This run uses the ASAP7 PDK with modified .lib files. The gates' delay, capacitance and power values were changed, so the results differ from those of the original ASAP7. The other PDK files (.lef, .gds, wire RC) are unchanged.

==> src/rtl/decode_ctrl_pkg.sv <==
// decode_ctrl_pkg
// Shared types and helpers for the decode-system control unit: the FSM state
// enum, the ENCODE/DECODE mode constants and the width helpers that size the
// output-buffer pointer and the cycle counters.
package decode_ctrl_pkg;

  typedef enum logic [2:0] {
    IDLE,
    FETCH,
    LOOKUP,
    EMIT,
    BRANCH
  } state_t;

  localparam logic ENCODE = 1'b1;
  localparam logic DECODE = 1'b0;

  // Pointer width for n output buffers; never narrower than one bit.
  function automatic int unsigned ptr_w(input int unsigned n);
    return (n <= 1) ? 1 : $clog2(n);
  endfunction

  // Counter width able to hold the value n.
  function automatic int unsigned cnt_w(input int unsigned n);
    return (n < 1) ? 1 : $clog2(n + 1);
  endfunction

endpackage

==> src/rtl/decode_ctrl_counter.sv <==
// decode_ctrl_counter
// Loadable up-counter with synchronous clear and a terminal-count compare.
// Ports:
//   clk_i       rising-edge clock
//   rst_ni      asynchronous active-low reset
//   clr_i       synchronous clear (highest priority)
//   load_i      load load_val_i
//   load_val_i  value to load
//   en_i        count up by one
//   cnt_o       current count
//   tc_o        high while cnt_o equals TC
module decode_ctrl_counter #(
  parameter int unsigned WIDTH = 4,
  parameter int unsigned TC    = 15
) (
  input  logic             clk_i,
  input  logic             rst_ni,
  input  logic             clr_i,
  input  logic             load_i,
  input  logic [WIDTH-1:0] load_val_i,
  input  logic             en_i,
  output logic [WIDTH-1:0] cnt_o,
  output logic             tc_o
);

  localparam logic [WIDTH-1:0] TC_V = WIDTH'(TC);

  logic [WIDTH-1:0] cnt_q, cnt_d;

  always_comb begin
    cnt_d = cnt_q;
    if (clr_i)       cnt_d = '0;
    else if (load_i) cnt_d = load_val_i;
    else if (en_i)   cnt_d = cnt_q + WIDTH'(1);
  end

  always_ff @(posedge clk_i or negedge rst_ni) begin
    if (!rst_ni) cnt_q <= '0;
    else         cnt_q <= cnt_d;
  end

  assign cnt_o = cnt_q;
  assign tc_o  = (cnt_q == TC_V);

endmodule

==> src/rtl/decode_control_unit.sv <==
// decode_control_unit
// Control FSM for the compress/decompress datapath: sequences fetch, table
// lookup, output emission and branch redirection, and drives the datapath
// load/select strobes.
// Ports:
//   clk, reset (async, active low)
//   PCcpu, branch, encode      CPU request strobe, redirect flag, mode
//   tableReady, outReady       lookup-result valid, downstream accept
//   branchMux, PCcompress, inputBuff, tableMux, outMux, PCintern
//                              datapath select/load strobes
//   outBuff[N_OUT_BUFF]        one-hot load of the active output buffer
//   busy                       high outside IDLE
//   error                      one-cycle pulse on table timeout
module decode_control_unit
  import decode_ctrl_pkg::*;
#(
  parameter int unsigned N_OUT_BUFF     = 2,
  parameter int unsigned BRANCH_PENALTY = 2,
  parameter int unsigned TABLE_TIMEOUT  = 15
) (
  input  logic                  clk,
  input  logic                  reset,
  input  logic                  PCcpu,
  input  logic                  branch,
  input  logic                  encode,
  input  logic                  tableReady,
  input  logic                  outReady,
  output logic                  branchMux,
  output logic                  PCcompress,
  output logic                  inputBuff,
  output logic                  tableMux,
  output logic                  outMux,
  output logic                  PCintern,
  output logic [N_OUT_BUFF-1:0] outBuff,
  output logic                  busy,
  output logic                  error
);

  localparam int unsigned            PTR_W    = ptr_w(N_OUT_BUFF);
  localparam int unsigned            BCNT_W   = cnt_w(BRANCH_PENALTY);
  localparam int unsigned            TCNT_W   = cnt_w(TABLE_TIMEOUT);
  localparam logic [PTR_W-1:0]       PTR_LAST = PTR_W'(N_OUT_BUFF - 1);
  localparam logic [N_OUT_BUFF-1:0]  BUF_ONE  = N_OUT_BUFF'(1);

  state_t            state_q, state_d;
  logic [PTR_W-1:0]  ptr_q, ptr_d;
  logic              mode_q, mode_d;
  logic              error_q, error_d;

  logic              preempt, final_beat;
  logic              bcnt_clr, bcnt_en, bcnt_tc;
  logic [BCNT_W-1:0] bcnt;
  logic              tcnt_clr, tcnt_en, tcnt_tc;
  logic [TCNT_W-1:0] tcnt_unused;

  // A redirect arriving during LOOKUP or EMIT aborts the in-flight request.
  assign preempt    = PCcpu && branch && (state_q == LOOKUP || state_q == EMIT);
  assign final_beat = (mode_q == ENCODE) ? (ptr_q == '0) : (ptr_q == PTR_LAST);

  // Branch penalty: counts BRANCH cycles, held at zero elsewhere.
  assign bcnt_clr = (state_q != BRANCH);
  assign bcnt_en  = (state_q == BRANCH);

  decode_ctrl_counter #(
    .WIDTH (BCNT_W),
    .TC    (BRANCH_PENALTY - 1)
  ) u_branch_cnt (
    .clk_i      (clk),
    .rst_ni     (reset),
    .clr_i      (bcnt_clr),
    .load_i     (1'b0),
    .load_val_i ('0),
    .en_i       (bcnt_en),
    .cnt_o      (bcnt),
    .tc_o       (bcnt_tc)
  );

  // Table timeout: counts LOOKUP wait cycles; tc marks the last allowed one.
  assign tcnt_clr = (state_q != LOOKUP) || preempt;
  assign tcnt_en  = (state_q == LOOKUP) && !tableReady;

  decode_ctrl_counter #(
    .WIDTH (TCNT_W),
    .TC    (TABLE_TIMEOUT - 1)
  ) u_timeout_cnt (
    .clk_i      (clk),
    .rst_ni     (reset),
    .clr_i      (tcnt_clr),
    .load_i     (1'b0),
    .load_val_i ('0),
    .en_i       (tcnt_en),
    .cnt_o      (tcnt_unused),
    .tc_o       (tcnt_tc)
  );

  always_ff @(posedge clk or negedge reset) begin
    if (!reset) begin
      state_q <= IDLE;
      ptr_q   <= '0;
      mode_q  <= DECODE;
      error_q <= 1'b0;
    end else begin
      state_q <= state_d;
      ptr_q   <= ptr_d;
      mode_q  <= mode_d;
      error_q <= error_d;
    end
  end

  always_comb begin
    state_d = state_q;
    ptr_d   = ptr_q;
    mode_d  = mode_q;
    error_d = 1'b0;
    unique case (state_q)
      IDLE: begin
        if (PCcpu) begin
          mode_d  = encode;
          state_d = branch ? BRANCH : FETCH;
        end
      end
      FETCH: state_d = LOOKUP;
      LOOKUP: begin
        // Priority: preemption, then tableReady, then timeout.
        if (preempt) begin
          mode_d  = encode;
          ptr_d   = '0;
          state_d = BRANCH;
        end else if (tableReady) begin
          ptr_d   = '0;
          state_d = EMIT;
        end else if (tcnt_tc) begin
          error_d = 1'b1;
          state_d = IDLE;
        end
      end
      EMIT: begin
        if (preempt) begin
          mode_d  = encode;
          ptr_d   = '0;
          state_d = BRANCH;
        end else if (outReady) begin
          if (final_beat) begin
            ptr_d   = '0;
            state_d = IDLE;
          end else begin
            ptr_d = ptr_q + PTR_W'(1);
          end
        end
      end
      BRANCH: if (bcnt_tc) state_d = FETCH;
      default: state_d = IDLE;
    endcase
  end

  always_comb begin
    branchMux  = 1'b0;
    PCcompress = 1'b0;
    inputBuff  = 1'b0;
    tableMux   = 1'b0;
    outMux     = 1'b0;
    PCintern   = 1'b0;
    outBuff    = '0;
    busy       = (state_q != IDLE);
    error      = error_q;
    unique case (state_q)
      FETCH: begin
        inputBuff  = 1'b1;
        PCcompress = mode_q;
      end
      LOOKUP: tableMux = mode_q;
      EMIT: begin
        outMux  = 1'b1;
        outBuff = BUF_ONE << ptr_q;
        // Completion strobe only on an accepted final beat that is not being
        // preempted in the same cycle.
        PCintern = final_beat && outReady && !preempt;
      end
      BRANCH: begin
        branchMux = 1'b1;
        PCintern  = (bcnt == '0);
      end
      default: ;
    endcase
  end

endmodule
==> config.mk <==
export PLATFORM = asap7
export DESIGN_NAME = decode_control_unit
export DESIGN_NICKNAME = d
export VERILOG_FILES = /design/src/rtl/decode_ctrl_pkg.sv /design/src/rtl/decode_ctrl_counter.sv /design/src/rtl/decode_control_unit.sv
export SDC_FILE = /design/constraint.sdc
export NUM_CORES = 1
export LEC_CHECK = 0
export BC_NLDM_LIB_FILES = /design/modified/asap7sc7p5t_AO_RVT_FF_nldm_211120.lib /design/modified/asap7sc7p5t_INVBUF_RVT_FF_nldm_220122.lib /design/modified/asap7sc7p5t_OA_RVT_FF_nldm_211120.lib /design/modified/asap7sc7p5t_SIMPLE_RVT_FF_nldm_211120.lib /design/modified/asap7sc7p5t_SEQ_RVT_FF_nldm_220123.lib
export BUFFER_PORTS_ARGS = -buffer_cell BUFx2_ASAP7_75t_R
export CORE_ASPECT_RATIO = 0.6
export CORE_MARGIN = 3
export CORE_UTILIZATION = 45
export CORNER = BC
export DETAILED_ROUTE_END_ITERATION = 12
export PLACE_DENSITY = 0.7
export SYNTH_ARGS = -nofsm -noshare
export SYNTH_HDL_FRONTEND = slang
export SYNTH_HIERARCHICAL = 1
export SYNTH_MINIMUM_KEEP_SIZE = 0
export SYNTH_SLANG_ARGS = --single-unit
export TNS_END_PERCENT = 1
==> constraint.sdc <==
# times in ps, capacitances in fF
create_clock -name clk -period 165 [get_ports clk]
set_clock_uncertainty 5 [all_clocks]
set_input_delay 16.5 -clock clk [delete_from_list [all_inputs] [get_ports clk]]
set_output_delay 16.5 -clock clk [all_outputs]
set_load 2 [all_outputs]
==> asap7_excerpts/config.mk <==
# Excerpt of asap7/config.mk
# A value set with ?= is a default, which the design's own settings replace.
export DONT_USE_CELLS          = *x1p*_ASAP7* *xp*_ASAP7*
export DONT_USE_CELLS          += SDF* ICG*
export IO_PLACER_H             ?= M4
export IO_PLACER_V             ?= M5
export MIN_ROUTING_LAYER       ?= M2
export MIN_CLK_ROUTING_LAYER   ?= M4
export MAX_ROUTING_LAYER       ?= M7
==> asap7_excerpts/tech.lef <==
# Excerpt of asap7/lef/asap7_tech_1x_201209.lef
LAYER M2
  TYPE ROUTING ;
  DIRECTION HORIZONTAL ;
  WIDTH 0.018 ;
  PITCH 0.045 0.036 ;
END M2
LAYER M3
  TYPE ROUTING ;
  DIRECTION VERTICAL ;
  PITCH 0.036 ;
  WIDTH 0.018 ;
END M3
LAYER M4
  TYPE ROUTING ;
  DIRECTION HORIZONTAL ;
  PITCH 0.048 ;
  WIDTH 0.024 ;
END M4
LAYER M5
  TYPE ROUTING ;
  DIRECTION VERTICAL ;
  PITCH 0.048 ;
  WIDTH 0.024 ;
END M5
LAYER M6
  TYPE ROUTING ;
  DIRECTION HORIZONTAL ;
  PITCH 0.064 ;
  WIDTH 0.032 ;
END M6
LAYER M7
  TYPE ROUTING ;
  DIRECTION VERTICAL ;
  PITCH 0.064 ;
  WIDTH 0.032 ;
  TYPE ROUTING ;
  DIRECTION VERTICAL ;
END M7
# Excerpt of asap7/lef/asap7sc7p5t_28_R_1x_220121a.lef
SITE asap7sc7p5t
  CLASS CORE ;
  SIZE 0.054 BY 0.270 ;
END asap7sc7p5t
==> asap7_excerpts/setRC.tcl <==
# Excerpt of asap7/setRC.tcl
# kohm/um and fF/um, for estimates until the routed wires are extracted.
set_layer_rc -layer M2 -resistance 4.62311E-02 -capacitance 1.84542E-01
set_layer_rc -layer M3 -resistance 3.63251E-02 -capacitance 1.53955E-01
set_layer_rc -layer M4 -resistance 2.03083E-02 -capacitance 1.89434E-01
set_layer_rc -layer M5 -resistance 1.93005E-02 -capacitance 1.71593E-01
set_layer_rc -layer M6 -resistance 1.18619E-02 -capacitance 1.76146E-01
set_layer_rc -layer M7 -resistance 1.25311E-02 -capacitance 1.47030E-01
set_wire_rc -signal -resistance 3.23151E-02 -capacitance 1.73323E-01
set_wire_rc -clock -resistance 5.13971E-02 -capacitance 1.44549E-01
==> asap7_excerpts/modified/cells.lib <==
/* Modified .lib (not the original ASAP7 values) */
/* Excerpt of the modified library that the flow read. Cells: for some kinds of gate, the type with
   the most total area after synthesis. It also covers part of the worst setup path after layout.
   Delay tables are given for some arcs of that path, cut to the rows and columns near its slews and
   loads. Where several tables fit an arc's edges, the slowest sets its delay; tables that set no
   delay on this path are left out. The other tables are samples, cut to their first index points.
   All files have the units and conditions of the first. Everything else is left out. */
/* /design/modified/asap7sc7p5t_AO_RVT_FF_nldm_211120.lib (modified) */
library (asap7sc7p5t_AO_RVT_FF_nldm_211120) {
  delay_model : table_lookup;
  capacitive_load_unit (1,ff);
  leakage_power_unit : "1pW";
  time_unit : "1ps";
  voltage_unit : "1V";
  nom_voltage : 0.77;
  lu_table_template (delay_template_7x7_x1) {
    variable_1 : input_net_transition;
    variable_2 : total_output_net_capacitance;
  }
  cell (AO21x1_ASAP7_75t_R) {
    area : 0.08748;
    leakage_power () {
      value : 195.196;
    }
    pin (Y) {
      direction : output;
      function : "(A1 * A2) + (B)";
    }
    pin (A1) {
      direction : input;
      capacitance : 0.75641;
    }
    pin (A2) {
      direction : input;
      capacitance : 0.773691;
    }
    pin (B) {
      direction : input;
      capacitance : 0.774045;
    }
  }
  cell (AO32x1_ASAP7_75t_R) {
    area : 0.11664;
    pin (Y) {
      direction : output;
      function : "(A1 * A2 * A3) + (B1 * B2)";
      timing () {
        related_pin : "A2";
        timing_sense : positive_unate;
        timing_type : combinational;
        when : "(A1 * A3 * B1 * !B2)";
        cell_fall (delay_template_7x7_x1) {
          index_1 ("10, 20");
          index_2 ("0.72, 1.44");
          values ( \
            "21.3967, 23.839", \
            "23.6934, 26.1286" \
          );
        }
      }
    }
    pin (A1) {
      direction : input;
      capacitance : 0.678238;
    }
    pin (A2) {
      direction : input;
      capacitance : 0.573079;
    }
    pin (A3) {
      direction : input;
      capacitance : 0.631287;
    }
    pin (B1) {
      direction : input;
      capacitance : 0.592809;
    }
    pin (B2) {
      direction : input;
      capacitance : 0.540569;
    }
  }
}
/* /design/modified/asap7sc7p5t_INVBUF_RVT_FF_nldm_220122.lib (modified) */
library (asap7sc7p5t_INVBUF_RVT_FF_nldm_211120) {
  lu_table_template (delay_template_7x7_x1) {
    variable_1 : input_net_transition;
    variable_2 : total_output_net_capacitance;
  }
  power_lut_template (power_template_7x7_x1) {
    variable_1 : input_transition_time;
    variable_2 : total_output_net_capacitance;
  }
  cell (BUFx3_ASAP7_75t_R) {
    area : 0.08748;
    pin (Y) {
      direction : output;
      function : "A";
      timing () {
        related_pin : "A";
        timing_sense : positive_unate;
        timing_type : combinational;
        cell_fall (delay_template_7x7_x1) {
          index_1 ("10, 20, 40");
          index_2 ("1.44, 2.88, 5.76");
          values ( \
            "11.8587, 13.2447, 15.5749", \
            "14.5112, 15.8939, 18.2286", \
            "18.4529, 19.9464, 22.3846" \
          );
        }
      }
    }
    pin (A) {
      direction : input;
      capacitance : 0.991724;
    }
  }
  cell (BUFx6f_ASAP7_75t_R) {
    area : 0.1458;
    leakage_power () {
      value : 571.437;
    }
    pin (Y) {
      direction : output;
      function : "A";
    }
    pin (A) {
      direction : input;
      capacitance : 1.90642;
    }
  }
  cell (INVx1_ASAP7_75t_R) {
    area : 0.04374;
    leakage_power () {
      value : 45.6627;
    }
    pin (Y) {
      direction : output;
      function : "!A";
      timing () {
        related_pin : "A";
        timing_sense : negative_unate;
        timing_type : combinational;
        cell_rise (delay_template_7x7_x1) {
          index_1 ("10, 20, 40");
          index_2 ("2.88, 5.76");
          values ( \
            "11.5811, 18.5728", \
            "14.7884, 21.7837", \
            "19.7254, 28.1599" \
          );
        }
        cell_fall (delay_template_7x7_x1) {
          index_1 ("20, 40");
          index_2 ("2.88, 5.76");
          values ( \
            "13.2102, 19.5493", \
            "17.1988, 25.0699" \
          );
        }
      }
      internal_power () {
        related_pin : "A";
        rise_power (power_template_7x7_x1) {
          index_1 ("5, 10, 20");
          index_2 ("0.72, 1.44, 2.88");
          values ( \
            "0.101474, 0.104509, 0.106999", \
            "0.0977022, 0.0995287, 0.101377", \
            "0.0990197, 0.0997334, 0.100329" \
          );
        }
      }
    }
    pin (A) {
      direction : input;
      capacitance : 1.00506;
    }
  }
}
/* /design/modified/asap7sc7p5t_OA_RVT_FF_nldm_211120.lib (modified) */
library (asap7sc7p5t_OA_RVT_FF_nldm_211120) {
  lu_table_template (delay_template_7x7_x1) {
    variable_1 : input_net_transition;
    variable_2 : total_output_net_capacitance;
  }
  cell (OA211x2_ASAP7_75t_R) {
    area : 0.11664;
    leakage_power () {
      value : 146.127;
    }
    pin (Y) {
      direction : output;
      function : "(A1 * B * C) + (A2 * B * C)";
      timing () {
        related_pin : "A1";
        timing_sense : positive_unate;
        timing_type : combinational;
        cell_rise (delay_template_7x7_x1) {
          index_1 ("5, 10, 20");
          index_2 ("1.44, 2.88, 5.76");
          values ( \
            "20.9077, 24.023, 29.1682", \
            "22.441, 25.4529, 30.6229", \
            "25.3931, 28.4781, 33.6286" \
          );
        }
      }
    }
    pin (A1) {
      direction : input;
      capacitance : 0.535754;
    }
    pin (A2) {
      direction : input;
      capacitance : 0.564715;
    }
    pin (B) {
      direction : input;
      capacitance : 0.432647;
    }
    pin (C) {
      direction : input;
      capacitance : 0.442788;
    }
  }
}
/* /design/modified/asap7sc7p5t_SIMPLE_RVT_FF_nldm_211120.lib (modified) */
library (asap7sc7p5t_SIMPLE_RVT_FF_nldm_250407) {
  lu_table_template (delay_template_7x7) {
    variable_1 : input_net_transition;
    variable_2 : total_output_net_capacitance;
  }
  power_lut_template (power_template_7x7) {
    variable_1 : input_transition_time;
    variable_2 : total_output_net_capacitance;
  }
  cell (AND2x2_ASAP7_75t_R) {
    area : 0.08748;
    cell_leakage_power : 120.634;
    leakage_power () {
      value : 120.634;
    }
    pin (Y) {
      direction : output;
      function : "(A * B)";
      timing () {
        related_pin : "A";
        timing_sense : positive_unate;
        timing_type : combinational;
        cell_rise (delay_template_7x7) {
          index_1 ("5, 10, 20");
          index_2 ("1.44, 2.88");
          values ( \
            "18.7645, 21.9776", \
            "20.017, 23.227", \
            "22.2523, 25.4793" \
          );
        }
      }
      internal_power () {
        related_pin : "B";
        rise_power (power_template_7x7) {
          index_1 ("5, 10");
          index_2 ("1.44, 2.88");
          values ( \
            "0.352259, 0.364022", \
            "0.346933, 0.357215" \
          );
        }
      }
    }
    pin (A) {
      direction : input;
      capacitance : 0.565527;
    }
    pin (B) {
      direction : input;
      capacitance : 0.577011;
    }
  }
  cell (NAND2x1_ASAP7_75t_R) {
    area : 0.08748;
    cell_leakage_power : 113.185;
    leakage_power () {
      value : 113.185;
    }
    pin (Y) {
      direction : output;
      function : "(!A) + (!B)";
      timing () {
        related_pin : "A";
        timing_sense : negative_unate;
        timing_type : combinational;
        cell_rise (delay_template_7x7) {
          index_1 ("5, 10, 20");
          index_2 ("0.72, 1.44, 2.88");
          values ( \
            "10.4692, 13.1722, 18.4266", \
            "12.6819, 15.4011, 20.6912", \
            "16.5973, 19.8327, 25.3314" \
          );
        }
      }
    }
    pin (A) {
      direction : input;
      capacitance : 1.44583;
    }
    pin (B) {
      direction : input;
      capacitance : 1.44794;
    }
  }
  cell (NOR2x1_ASAP7_75t_R) {
    area : 0.08748;
    cell_leakage_power : 51.8364;
    leakage_power () {
      value : 51.8364;
    }
    pin (Y) {
      direction : output;
      function : "(!A * !B)";
      timing () {
        related_pin : "A";
        timing_sense : negative_unate;
        timing_type : combinational;
        cell_rise (delay_template_7x7) {
          index_1 ("5, 10");
          index_2 ("0.72, 1.44, 2.88");
          values ( \
            "9.40427, 12.0226, 17.1436", \
            "11.0935, 13.7954, 18.942" \
          );
        }
      }
    }
    pin (A) {
      direction : input;
      capacitance : 1.25286;
    }
    pin (B) {
      direction : input;
      capacitance : 1.26982;
    }
  }
  cell (OR3x1_ASAP7_75t_R) {
    area : 0.08748;
    cell_leakage_power : 104.114;
    leakage_power () {
      value : 104.114;
    }
    pin (Y) {
      direction : output;
      function : "(A) + (B) + (C)";
      timing () {
        related_pin : "A";
        timing_sense : positive_unate;
        timing_type : combinational;
        cell_fall (delay_template_7x7) {
          index_1 ("5, 10");
          index_2 ("0.72, 1.44, 2.88");
          values ( \
            "22.3189, 25.4987, 30.7726", \
            "23.8459, 27.0139, 32.2958" \
          );
        }
      }
      timing () {
        related_pin : "C";
        timing_sense : positive_unate;
        timing_type : combinational;
        cell_fall (delay_template_7x7) {
          index_1 ("20, 40");
          index_2 ("0.72, 1.44");
          values ( \
            "27.6956, 30.863", \
            "30.859, 34.1309" \
          );
        }
      }
    }
    pin (A) {
      direction : input;
      capacitance : 0.960932;
    }
    pin (B) {
      direction : input;
      capacitance : 0.901385;
    }
    pin (C) {
      direction : input;
      capacitance : 0.950014;
    }
  }
  cell (TIEHIx1_ASAP7_75t_R) {
    area : 0.04374;
    cell_leakage_power : 1.21943;
    leakage_power () {
      value : 1.21943;
    }
    pin (H) {
      direction : output;
      function : "1";
    }
  }
  cell (XOR2x2_ASAP7_75t_R) {
    area : 0.16038;
    cell_leakage_power : 190.841;
    leakage_power () {
      value : 190.841;
    }
    pin (Y) {
      direction : output;
      function : "(A * !B) + (!A * B)";
      timing () {
        related_pin : "A";
        timing_sense : non_unate;
        timing_type : combinational;
        cell_rise (delay_template_7x7) {
          index_1 ("5, 10");
          index_2 ("1.44, 2.88, 5.76");
          values ( \
            "26.0527, 28.9684, 33.9319", \
            "27.7076, 30.628, 35.5905" \
          );
        }
      }
    }
    pin (A) {
      direction : input;
      capacitance : 1.3842;
    }
    pin (B) {
      direction : input;
      capacitance : 1.50362;
    }
  }
}
/* /design/modified/asap7sc7p5t_SEQ_RVT_FF_nldm_220123.lib (modified) */
library (asap7sc7p5t_SEQ_RVT_FF_nldm_220123) {
  lu_table_template (delay_template_7x7) {
    variable_1 : input_net_transition;
    variable_2 : total_output_net_capacitance;
  }
  power_lut_template (passive_power_template_7x1) {
    variable_1 : input_transition_time;
  }
  cell (DFFASRHQNx1_ASAP7_75t_R) {
    area : 0.37908;
    leakage_power () {
      value : 449.984;
    }
    pin (QN) {
      direction : output;
      function : "IQN";
      timing () {
        related_pin : "CLK";
        timing_sense : non_unate;
        timing_type : rising_edge;
        cell_fall (delay_template_7x7) {
          index_1 ("5, 10, 20");
          index_2 ("2.88, 5.76, 11.52");
          values ( \
            "39.7431, 47.9314, 61.1368", \
            "41.0503, 49.2362, 62.4411", \
            "43.4342, 51.6205, 64.8231" \
          );
        }
      }
    }
    pin (CLK) {
      direction : input;
      capacitance : 0.669192;
      internal_power () {
        when : "(!D * !RESETN * !SETN * !QN)";
        rise_power (passive_power_template_7x1) {
          index_1 ("5, 10");
          values ( \
            "0.23415, 0.230762" \
          );
        }
      }
    }
    pin (D) {
      direction : input;
      capacitance : 0.829161;
    }
    pin (RESETN) {
      direction : input;
      capacitance : 1.06787;
    }
    pin (SETN) {
      direction : input;
      capacitance : 1.54873;
    }
    ff (IQN,IQNN) {
      clear : "!SETN";
      clocked_on : "CLK";
      next_state : "!D";
      preset : "!RESETN";
    }
  }
}
The following results are with the modified .lib, not the original.
# After elaboration in Yosys (flattened, before gate mapping)

Cells that the tools add are included.

Word-level logic and storage cells: 81
Register bits after elaboration: 12

Multiplexer cells: 35
Eq/ne operators: 15
Reduce and logical (&&, ||, !) cells: 20
Bitwise logic cells: 1
Shift operators: 1
Add/subtract/negate cells: 3

Operators by type and width:

| cell                | count |
|---|---|
| $mux 3              | 9 |
| $mux 1              | 17 |
| $pmux 3 s5          | 1 |
| $ne 3x3->1 const B  | 4 |
| $mux 4              | 2 |
| $reduce_bool 2->1   | 4 |
| $eq 3x2->1 const B  | 2 |
| $mux 2              | 3 |
| $pmux 1 s2          | 3 |
| $reduce_and 3->1    | 2 |
| $logic_and 1x1->1   | 5 |
| $reduce_and 5->1    | 1 |
| $add 4x1->4 const B | 1 |
| $eq 4x4->1 const B  | 1 |
| $ne 2x1->1 const B  | 2 |
| $ne 4x4->1 const B  | 1 |
| $eq 3x1->1 const B  | 1 |
| $eq 3x3->1 const B  | 1 |
| $logic_not 3->1     | 1 |
| $ne 3x2->1 const B  | 1 |
| $reduce_bool 3->1   | 1 |
| $add 2x1->2 const B | 1 |
| $eq 2x1->1 const B  | 1 |
| $logic_not 1->1     | 2 |
| other kinds (7)     | 8 |

# Logic depth before layout (Yosys ltp)

Depth after elaboration: 6
Depth in mapped cells: 7
Mapped depth without buffers: 6

# By module

The synthesis kept the hierarchy.

By module, submodules not included:

| module                              | cells an instance | instances | area each (µm²) |
|---|---|---|---|
| decode_control_unit                 | 71                | 1         | 7.815 |
| decode_ctrl_counter (u_timeout_cnt) | 33                | 1         | 4.257 |
| decode_ctrl_counter (u_branch_cnt)  | 17                | 1         | 2.143 |

# Worst setup path after synthesis

OpenSTA, ideal clock, no wires.

Path kind: register -> register
From: register state_q[1]
To: register u_branch_cnt.cnt_q[1], in the netlist u_branch_cnt/cnt_o[1]
Setup slack: -30.0 ps
Clock period less this slack: 195.0 ps
Stages on the path, launching flop included: 7
Arrival: 177.1 ps
Library setup time: 12.9 ps
Cell sequence: DFFASRHQNx1 BUFx3 NAND2x1 NOR2x1 INVx1 OR4x1 AND4x2

Longest elaborated chain between the ends: 2

Ends and longest elaborated chain:

| item                                        | line                                                 | RTL |
|---|---|---|
| start, declared                             | decode_control_unit.sv:45                            | `state_t state_q, state_d;` |
| start signal, assigned                      | decode_control_unit.sv:103                           | `state_q <= state_d;` |
| $ne 3x3->1 or $eq 3x3->1 (tied branches)    | decode_control_unit.sv:61, decode_control_unit.sv:62 |  |
| $mux 2 or $reduce_bool 2->1 (tied branches) | --                                                   |  |
| end signal, assigned                        | decode_ctrl_counter.sv:39                            | `else cnt_q <= cnt_d;` |
| end, declared                               | decode_ctrl_counter.sv:28                            | `logic [WIDTH-1:0] cnt_q, cnt_d;` |

Parallel ways exist; a longest one is shown, timed or not.
A chain may end at the register's enable or synchronous reset.

# Final worst setup path

From: register state_q[1]
To: register u_timeout_cnt.cnt_q[2], in the netlist u_timeout_cnt/cnt_o[2]

RTL lines:

| item                        | line                      | RTL |
|---|---|---|
| $eq 3x2->1                  | decode_control_unit.sv:80 | `assign tcnt_en = (state_q == LOOKUP) && !tableReady;` |
| $logic_and 1x1->1           | decode_control_unit.sv:80 |  |
| named net tcnt_en           | decode_control_unit.sv:53 | `logic tcnt_clr, tcnt_en, tcnt_tc;` |
| $reduce_bool 2->1 (no line) | --                        |  |
| end signal, assigned        | decode_ctrl_counter.sv:39 |  |
| end, declared               | decode_ctrl_counter.sv:28 |  |

The timed path passes the listed nets, and every way through them passes these cells.

# The excerpt's cells in the synthesized netlist

Cells by type:

| library cell                  | count | total area (µm²) |
|---|---|---|
| DFFASRHQNx1                   | 12    | 4.549 |
| INVx1                         | 27    | 1.181 |
| AND2x2                        | 11    | 0.962 |
| OR3x1                         | 7     | 0.612 |
| AO21x1                        | 6     | 0.525 |
| NOR2x1                        | 6     | 0.525 |
| AO32x1                        | 4     | 0.467 |
| OA211x2                       | 4     | 0.467 |
| XOR2x2                        | 2     | 0.321 |
| BUFx6f                        | 2     | 0.292 |
| NAND2x1                       | 3     | 0.262 |
| TIEHIx1                       | 3     | 0.131 |
| BUFx3                         | 1     | 0.087 |
| types not in the excerpt (19) | 33    | 3.835 |
| total                         | 121   | 14.216 |

# Worst setup path after layout, arc by arc

With extracted wires. A load is pins plus wire; the timer also models wire resistance, so a delay can differ from the table's value at that load.

Path kind: register -> register
Launch clock arrival: 28.6 ps

Arc by arc:

| library cell | arc     | edge in and out | input wire delay (ps) | slew at the input (ps) | load capacitance (fF) | cell delay (ps) |
|---|---|---|---|---|---|---|
| DFFASRHQNx1  | CLK->QN | rise->fall      | 0.0                   | 17.7                   | 3.81                  | 45.2 |
| BUFx3        | A->Y    | fall->fall      | 0.5                   | 28.0                   | 5.56                  | 19.3 |
| BUFx3        | A->Y    | fall->fall      | 0.8                   | 12.1                   | 2.22                  | 13.0 |
| OR3x1        | A->Y    | fall->fall      | 0.3                   | 6.5                    | 1.14                  | 24.6 |
| INVx1        | A->Y    | fall->rise      | 0.1                   | 13.2                   | 4.42                  | 16.1 |
| INVx1        | A->Y    | rise->fall      | 0.5                   | 27.3                   | 3.32                  | 15.6 |
| OR3x1        | C->Y    | fall->fall      | 0.3                   | 20.8                   | 0.69                  | 27.7 |
| AO32x1       | A2->Y   | fall->fall      | 0.1                   | 10.3                   | 1.00                  | 22.4 |

Arrival: 215.3 ps
Data required time: 185.1 ps
Setup slack: -30.1 ps

The following results are with the modified .lib, not the original.
==> metrics.txt <==
# TYPE chip_impl_metric gauge
chip_impl_metric{name="syn_area_per_cell",unit="um2"} 0.1175
chip_impl_info{name="timing.setup.critical_path_class",value="flip-flop to flip-flop"} 1
chip_impl_metric{name="initial_utilization",unit="%"} 48.87
chip_impl_metric{name="vdd.ir_drop.worst",unit="V"} 0.007183
chip_impl_metric{name="placeableCoreArea",unit="um2"} 29.09
chip_impl_info{name="cts_root_buffer",value="BUFx2"} 1
chip_impl_info{name="failed_checks",value="setup timing"} 1
chip_impl_metric{name="htree_num_levels",unit=""} 1
chip_impl_metric{name="synthesis.yosys.warnings",unit=""} 34
chip_impl_metric{name="period_minus_slack",unit="ps"} 195.1
chip_impl_metric{name="netlist_instances",unit=""} 121
chip_impl_metric{name="combined_area_of_the_multi_input_logic_cells",unit="um2"} 7.800
chip_impl_metric{name="drive_above_1_share",unit="%"} 46.46
chip_impl_metric{name="postLayoutSetupSlackWorst",unit="ps"} -30.14
chip_impl_info{name="cts_tree",value="done"} 1
chip_impl_metric{name="floorplan.die_area",unit="um2"} 137.3
chip_impl_metric{name="seqCellArea",unit="um2"} 4.549
chip_impl_metric{name="worst_slew_pin_slew",unit="ps"} 44.28
chip_impl_metric{name="insertion_delay",unit="ps"} 29
chip_impl_metric{name="drtPass1Iterations",unit=""} 2
chip_impl_metric{name="globalRouteTotalUtil",unit="%"} 3.163
chip_impl_metric{name="final-setup-viol-count",unit=""} 19
chip_impl_metric{name="fillerInstances",unit=""} 151
chip_impl_metric{name="dp_cells",unit=""} 215
chip_impl_metric{name="finalCritPeriodShare",unit="%"} 118.3
chip_impl_metric{name="path_buf_inv",unit=""} 4
chip_impl_info{name="worst_path_dominant_cell_family",value="buffers and inverters"} 1
chip_impl_metric{name="hpwl",unit="um"} 288.7
chip_impl_metric{name="yosysSeqAreaShare",unit="%"} 32.00
chip_impl_info{name="min-delay-path-class",value="input port to flip-flop"} 1
chip_impl_info{name="run_status",value="complete, but fails checks"} 1
chip_impl_info{name="crit_chain",value="BUFx3 > BUFx3 > OR3x1 > INVx1 > INVx1 > OR3x1 > AO32x1"} 1
chip_impl_metric{name="route.detailed.wl_per_inst",unit="um"} 1.518
chip_impl_info{name="synth.top_cells.by_area",value="DFFASRHQNx1 32%, INVx1 8.3%, AND2x2 6.8%"} 1
chip_impl_metric{name="remaining_drc_errors",unit=""} 0
chip_impl_metric{name="max_transition_viols_final",unit=""} 0
chip_impl_metric{name="initial_drc_count",unit=""} 22
chip_impl_metric{name="synthesis.area",unit="um2"} 14.22
chip_impl_metric{name="layout-area-overhead-vs-synth",unit="%"} 44.92
chip_impl_metric{name="max_freq",unit="GHz"} 5.125
chip_impl_metric{name="critical_path_data_required_time",unit="ps"} 185
chip_impl_metric{name="place_ws",unit="ps"} -19.34
chip_impl_metric{name="clk_transition_reported_paths",unit="ps"} 18
chip_impl_metric{name="vias_in_the_first_global_route",unit=""} 1159
chip_impl_metric{name="chipHeight",unit="um"} 10.35
chip_impl_metric{name="worst_path_max_stage_delay",unit="ps"} 45
chip_impl_metric{name="worst-path-max-fanout",unit=""} 4
chip_impl_info{name="start_kind",value="flip-flop"} 1
chip_impl_metric{name="timing_hold_violations_final",unit=""} 0
chip_impl_metric{name="io_buffers",unit=""} 16
chip_impl_metric{name="worst_ep_arrival_time",unit="ps"} 215
chip_impl_metric{name="final_antenna_net_count",unit=""} 0
chip_impl_metric{name="antenna_cells",unit=""} 0
chip_impl_metric{name="fin_cells",unit=""} 228
chip_impl_info{name="worst_setup_path_end_kind",value="flip-flop"} 1
chip_impl_metric{name="floorplan.io_pins",unit=""} 17
chip_impl_metric{name="viasPerCell",unit=""} 5.645
chip_impl_metric{name="chipWidth",unit="um"} 13.26
chip_impl_metric{name="num_rows",unit=""} 15
chip_impl_metric{name="synth_largest_type_area_fraction",unit="%"} 32.00
chip_impl_info{name="synth_area_leader_cell",value="DFFASRHQNx1"} 1
chip_impl_metric{name="clock_sinks",unit=""} 12
chip_impl_metric{name="globalplace.congestion",unit=""} 0.5122
chip_impl_metric{name="wirelength",unit="um"} 346
chip_impl_metric{name="ys_types",unit=""} 32
chip_impl_metric{name="postSynthRegisterBits",unit=""} 12
chip_impl_metric{name="nNetsFinal",unit=""} 206
chip_impl_metric{name="power.density_cell_area",unit="nW/um2"} 38500
chip_impl_metric{name="fin_total_pwr",unit="uW"} 793.1
chip_impl_info{name="cp_slowest_cell",value="DFFASRHQNx1"} 1
chip_impl_metric{name="p_leak",unit="uW"} 0.02286
chip_impl_metric{name="clockBufferDepth",unit=""} 2
chip_impl_metric{name="overflow",unit=""} 0
chip_impl_metric{name="relSlewSlack",unit="%"} 86.16
chip_impl_metric{name="cts_buffers",unit=""} 3
chip_impl_info{name="rsz0062_at_grt",value="true"} 1
chip_impl_metric{name="route.vias.total",unit=""} 1287
chip_impl_metric{name="cap_violations",unit=""} 0
chip_impl_metric{name="grt_first_pass_wirelength",unit="um"} 562
chip_impl_metric{name="grt_max_degree",unit=""} 13
-- cell usage after synthesis --
library cell,instances
AO21x1,6
DFFASRHQNx1,12
INVx1,27
NOR3x1,1
AO31x2,1
NAND2x2,1
BUFx6f,2
BUFx3,1
OA21x2,2
TIEHIx1,3
OR3x2,1
TIELOx1,1
AND3x1,8
AO32x1,4
OAI21x1,2
AND2x2,11
NAND2x1,3
INVx4,1
OR3x1,7
OAI22x1,1
OR2x2,1
AO21x2,1
AO221x1,1
OR4x1,3
NOR2x1,6
AO211x2,2
OA211x2,4
XNOR2x2,1
INVx2,3
AND4x2,1
XOR2x2,2
OA31x2,1
-- state kept, by name, summed over array words and instances (netlist names) --
name / cells
u_timeout_cnt/cnt_o: 4
state_q: 3
ptr_q: 1
u_branch_cnt/cnt_o: 2
error: 1
mode_q: 1
-- path summary, 6_finish.rpt --
| kind | from | to | slack (ps) | cells after the start |
|---|---|---|---|---|
| min in group asynchronous | reset | ptr_q | 7 | 3 |
| hold / removal | branch | state_q[2] | 2 | 2 |
| max in group asynchronous | reset | state_q[2] | 137 | 3 |
| setup / recovery | state_q[1] | u_timeout_cnt/cnt_o[2] | -30 | 7 |
| setup reg to reg | state_q[1] | u_timeout_cnt/cnt_o[2] | -30 | 7 |
| hold reg to reg | ptr_q | ptr_q | 48 | 2 |
-- layout by cell type, fill, tap and decap left out, types with 2 or more instances in the layout --
master / n
AND2x2: 11
INVx1: 26
BUFx3: 37
NAND2x2: 2
NAND2x1: 2
AO21x1: 6
XOR2x2: 2
BUFx2: 17
OR4x1: 3
AO211x2: 2
AO32x1: 4
TIEHIx1: 12
AND3x1: 8
OA21x2: 2
OAI21x1: 2
OR3x2: 2
OR3x1: 6
DFFASRHQNx1: 12
OA211x2: 4
TIELOx1: 17
INVx2: 4
NOR2x1: 5
-- layout make-up --
cell class	count	share of cell area (%)
tie cells	29	6.157
multi-input cells	71	37.86
inverters	31	7.077
clock buffers	4	1.911
repair buffers	51	20.67
flip-flops and latches	12	22.08
well taps	30	4.246
-- what timing repair did --
| item | 4_1_cts | 5_1_grt |
|---|---|---|
| gates resized for setup | 7 | 0 |
| pin swaps | 14 | 8 |
| hold buffers | 2 | 0 |
| hold endpoints to repair | 12 | 0 |
| setup buffers | 8 | 0 |
| setup endpoints to repair | 20 | 20 |
-- where the power goes --
part | internal (uW) | leakage [uW] | switching (uW)
logic | 276 | 0.0193 | 301
clock network | 57.0 | 0.000619 | 48.3
registers | 83.8 | 0.00296 | 26.6
total | 417 | 0.0229 | 376
-- layer usage --
metal  wire length [um]  track usage (%)  share of wire (%)  up-vias
M6                    0                0                  0        0
M5                    5           0.4950                1.4        0
M7                    0                0                  0        -
M1                    -                -                  -      518
M4                   65            2.673                 19        6
M3                  127            4.762                 37       89
M2                  148            7.664                 43      674
-- through the flow --
| step | utilization [%] | hold slack (ps) | setup TNS [ps] | cell area, um2 |
|---|---|---|---|---|
| 2_1_floorplan | - | -2.868 | -161.6 | 15.37 |
| 3_3_place_gp | 66.57 | 17.79 | -177.4 | 19.36 |
| 3_5_place_dp | 66.57 | 17.69 | -200.1 | 19.36 |
| 4_1_cts | 71.33 | 1.121 | -402.7 | 20.75 |
| 5_1_grt | 70.83 | 1.225 | -453.1 | 20.60 |
| 6_report | 70.83 | 2.161 | -354.2 | 20.60 |
-- cells by family after synthesis --
group | synth area share, %
other | 1.231
DFF | 32.00
and+or+nand+nor | 28.00
AOI/OAI and AO/OA | 22.56
buffers and inverters | 12.82
xor gates and xnor gates | 3.385
Power figures use the tool's default switching activity.
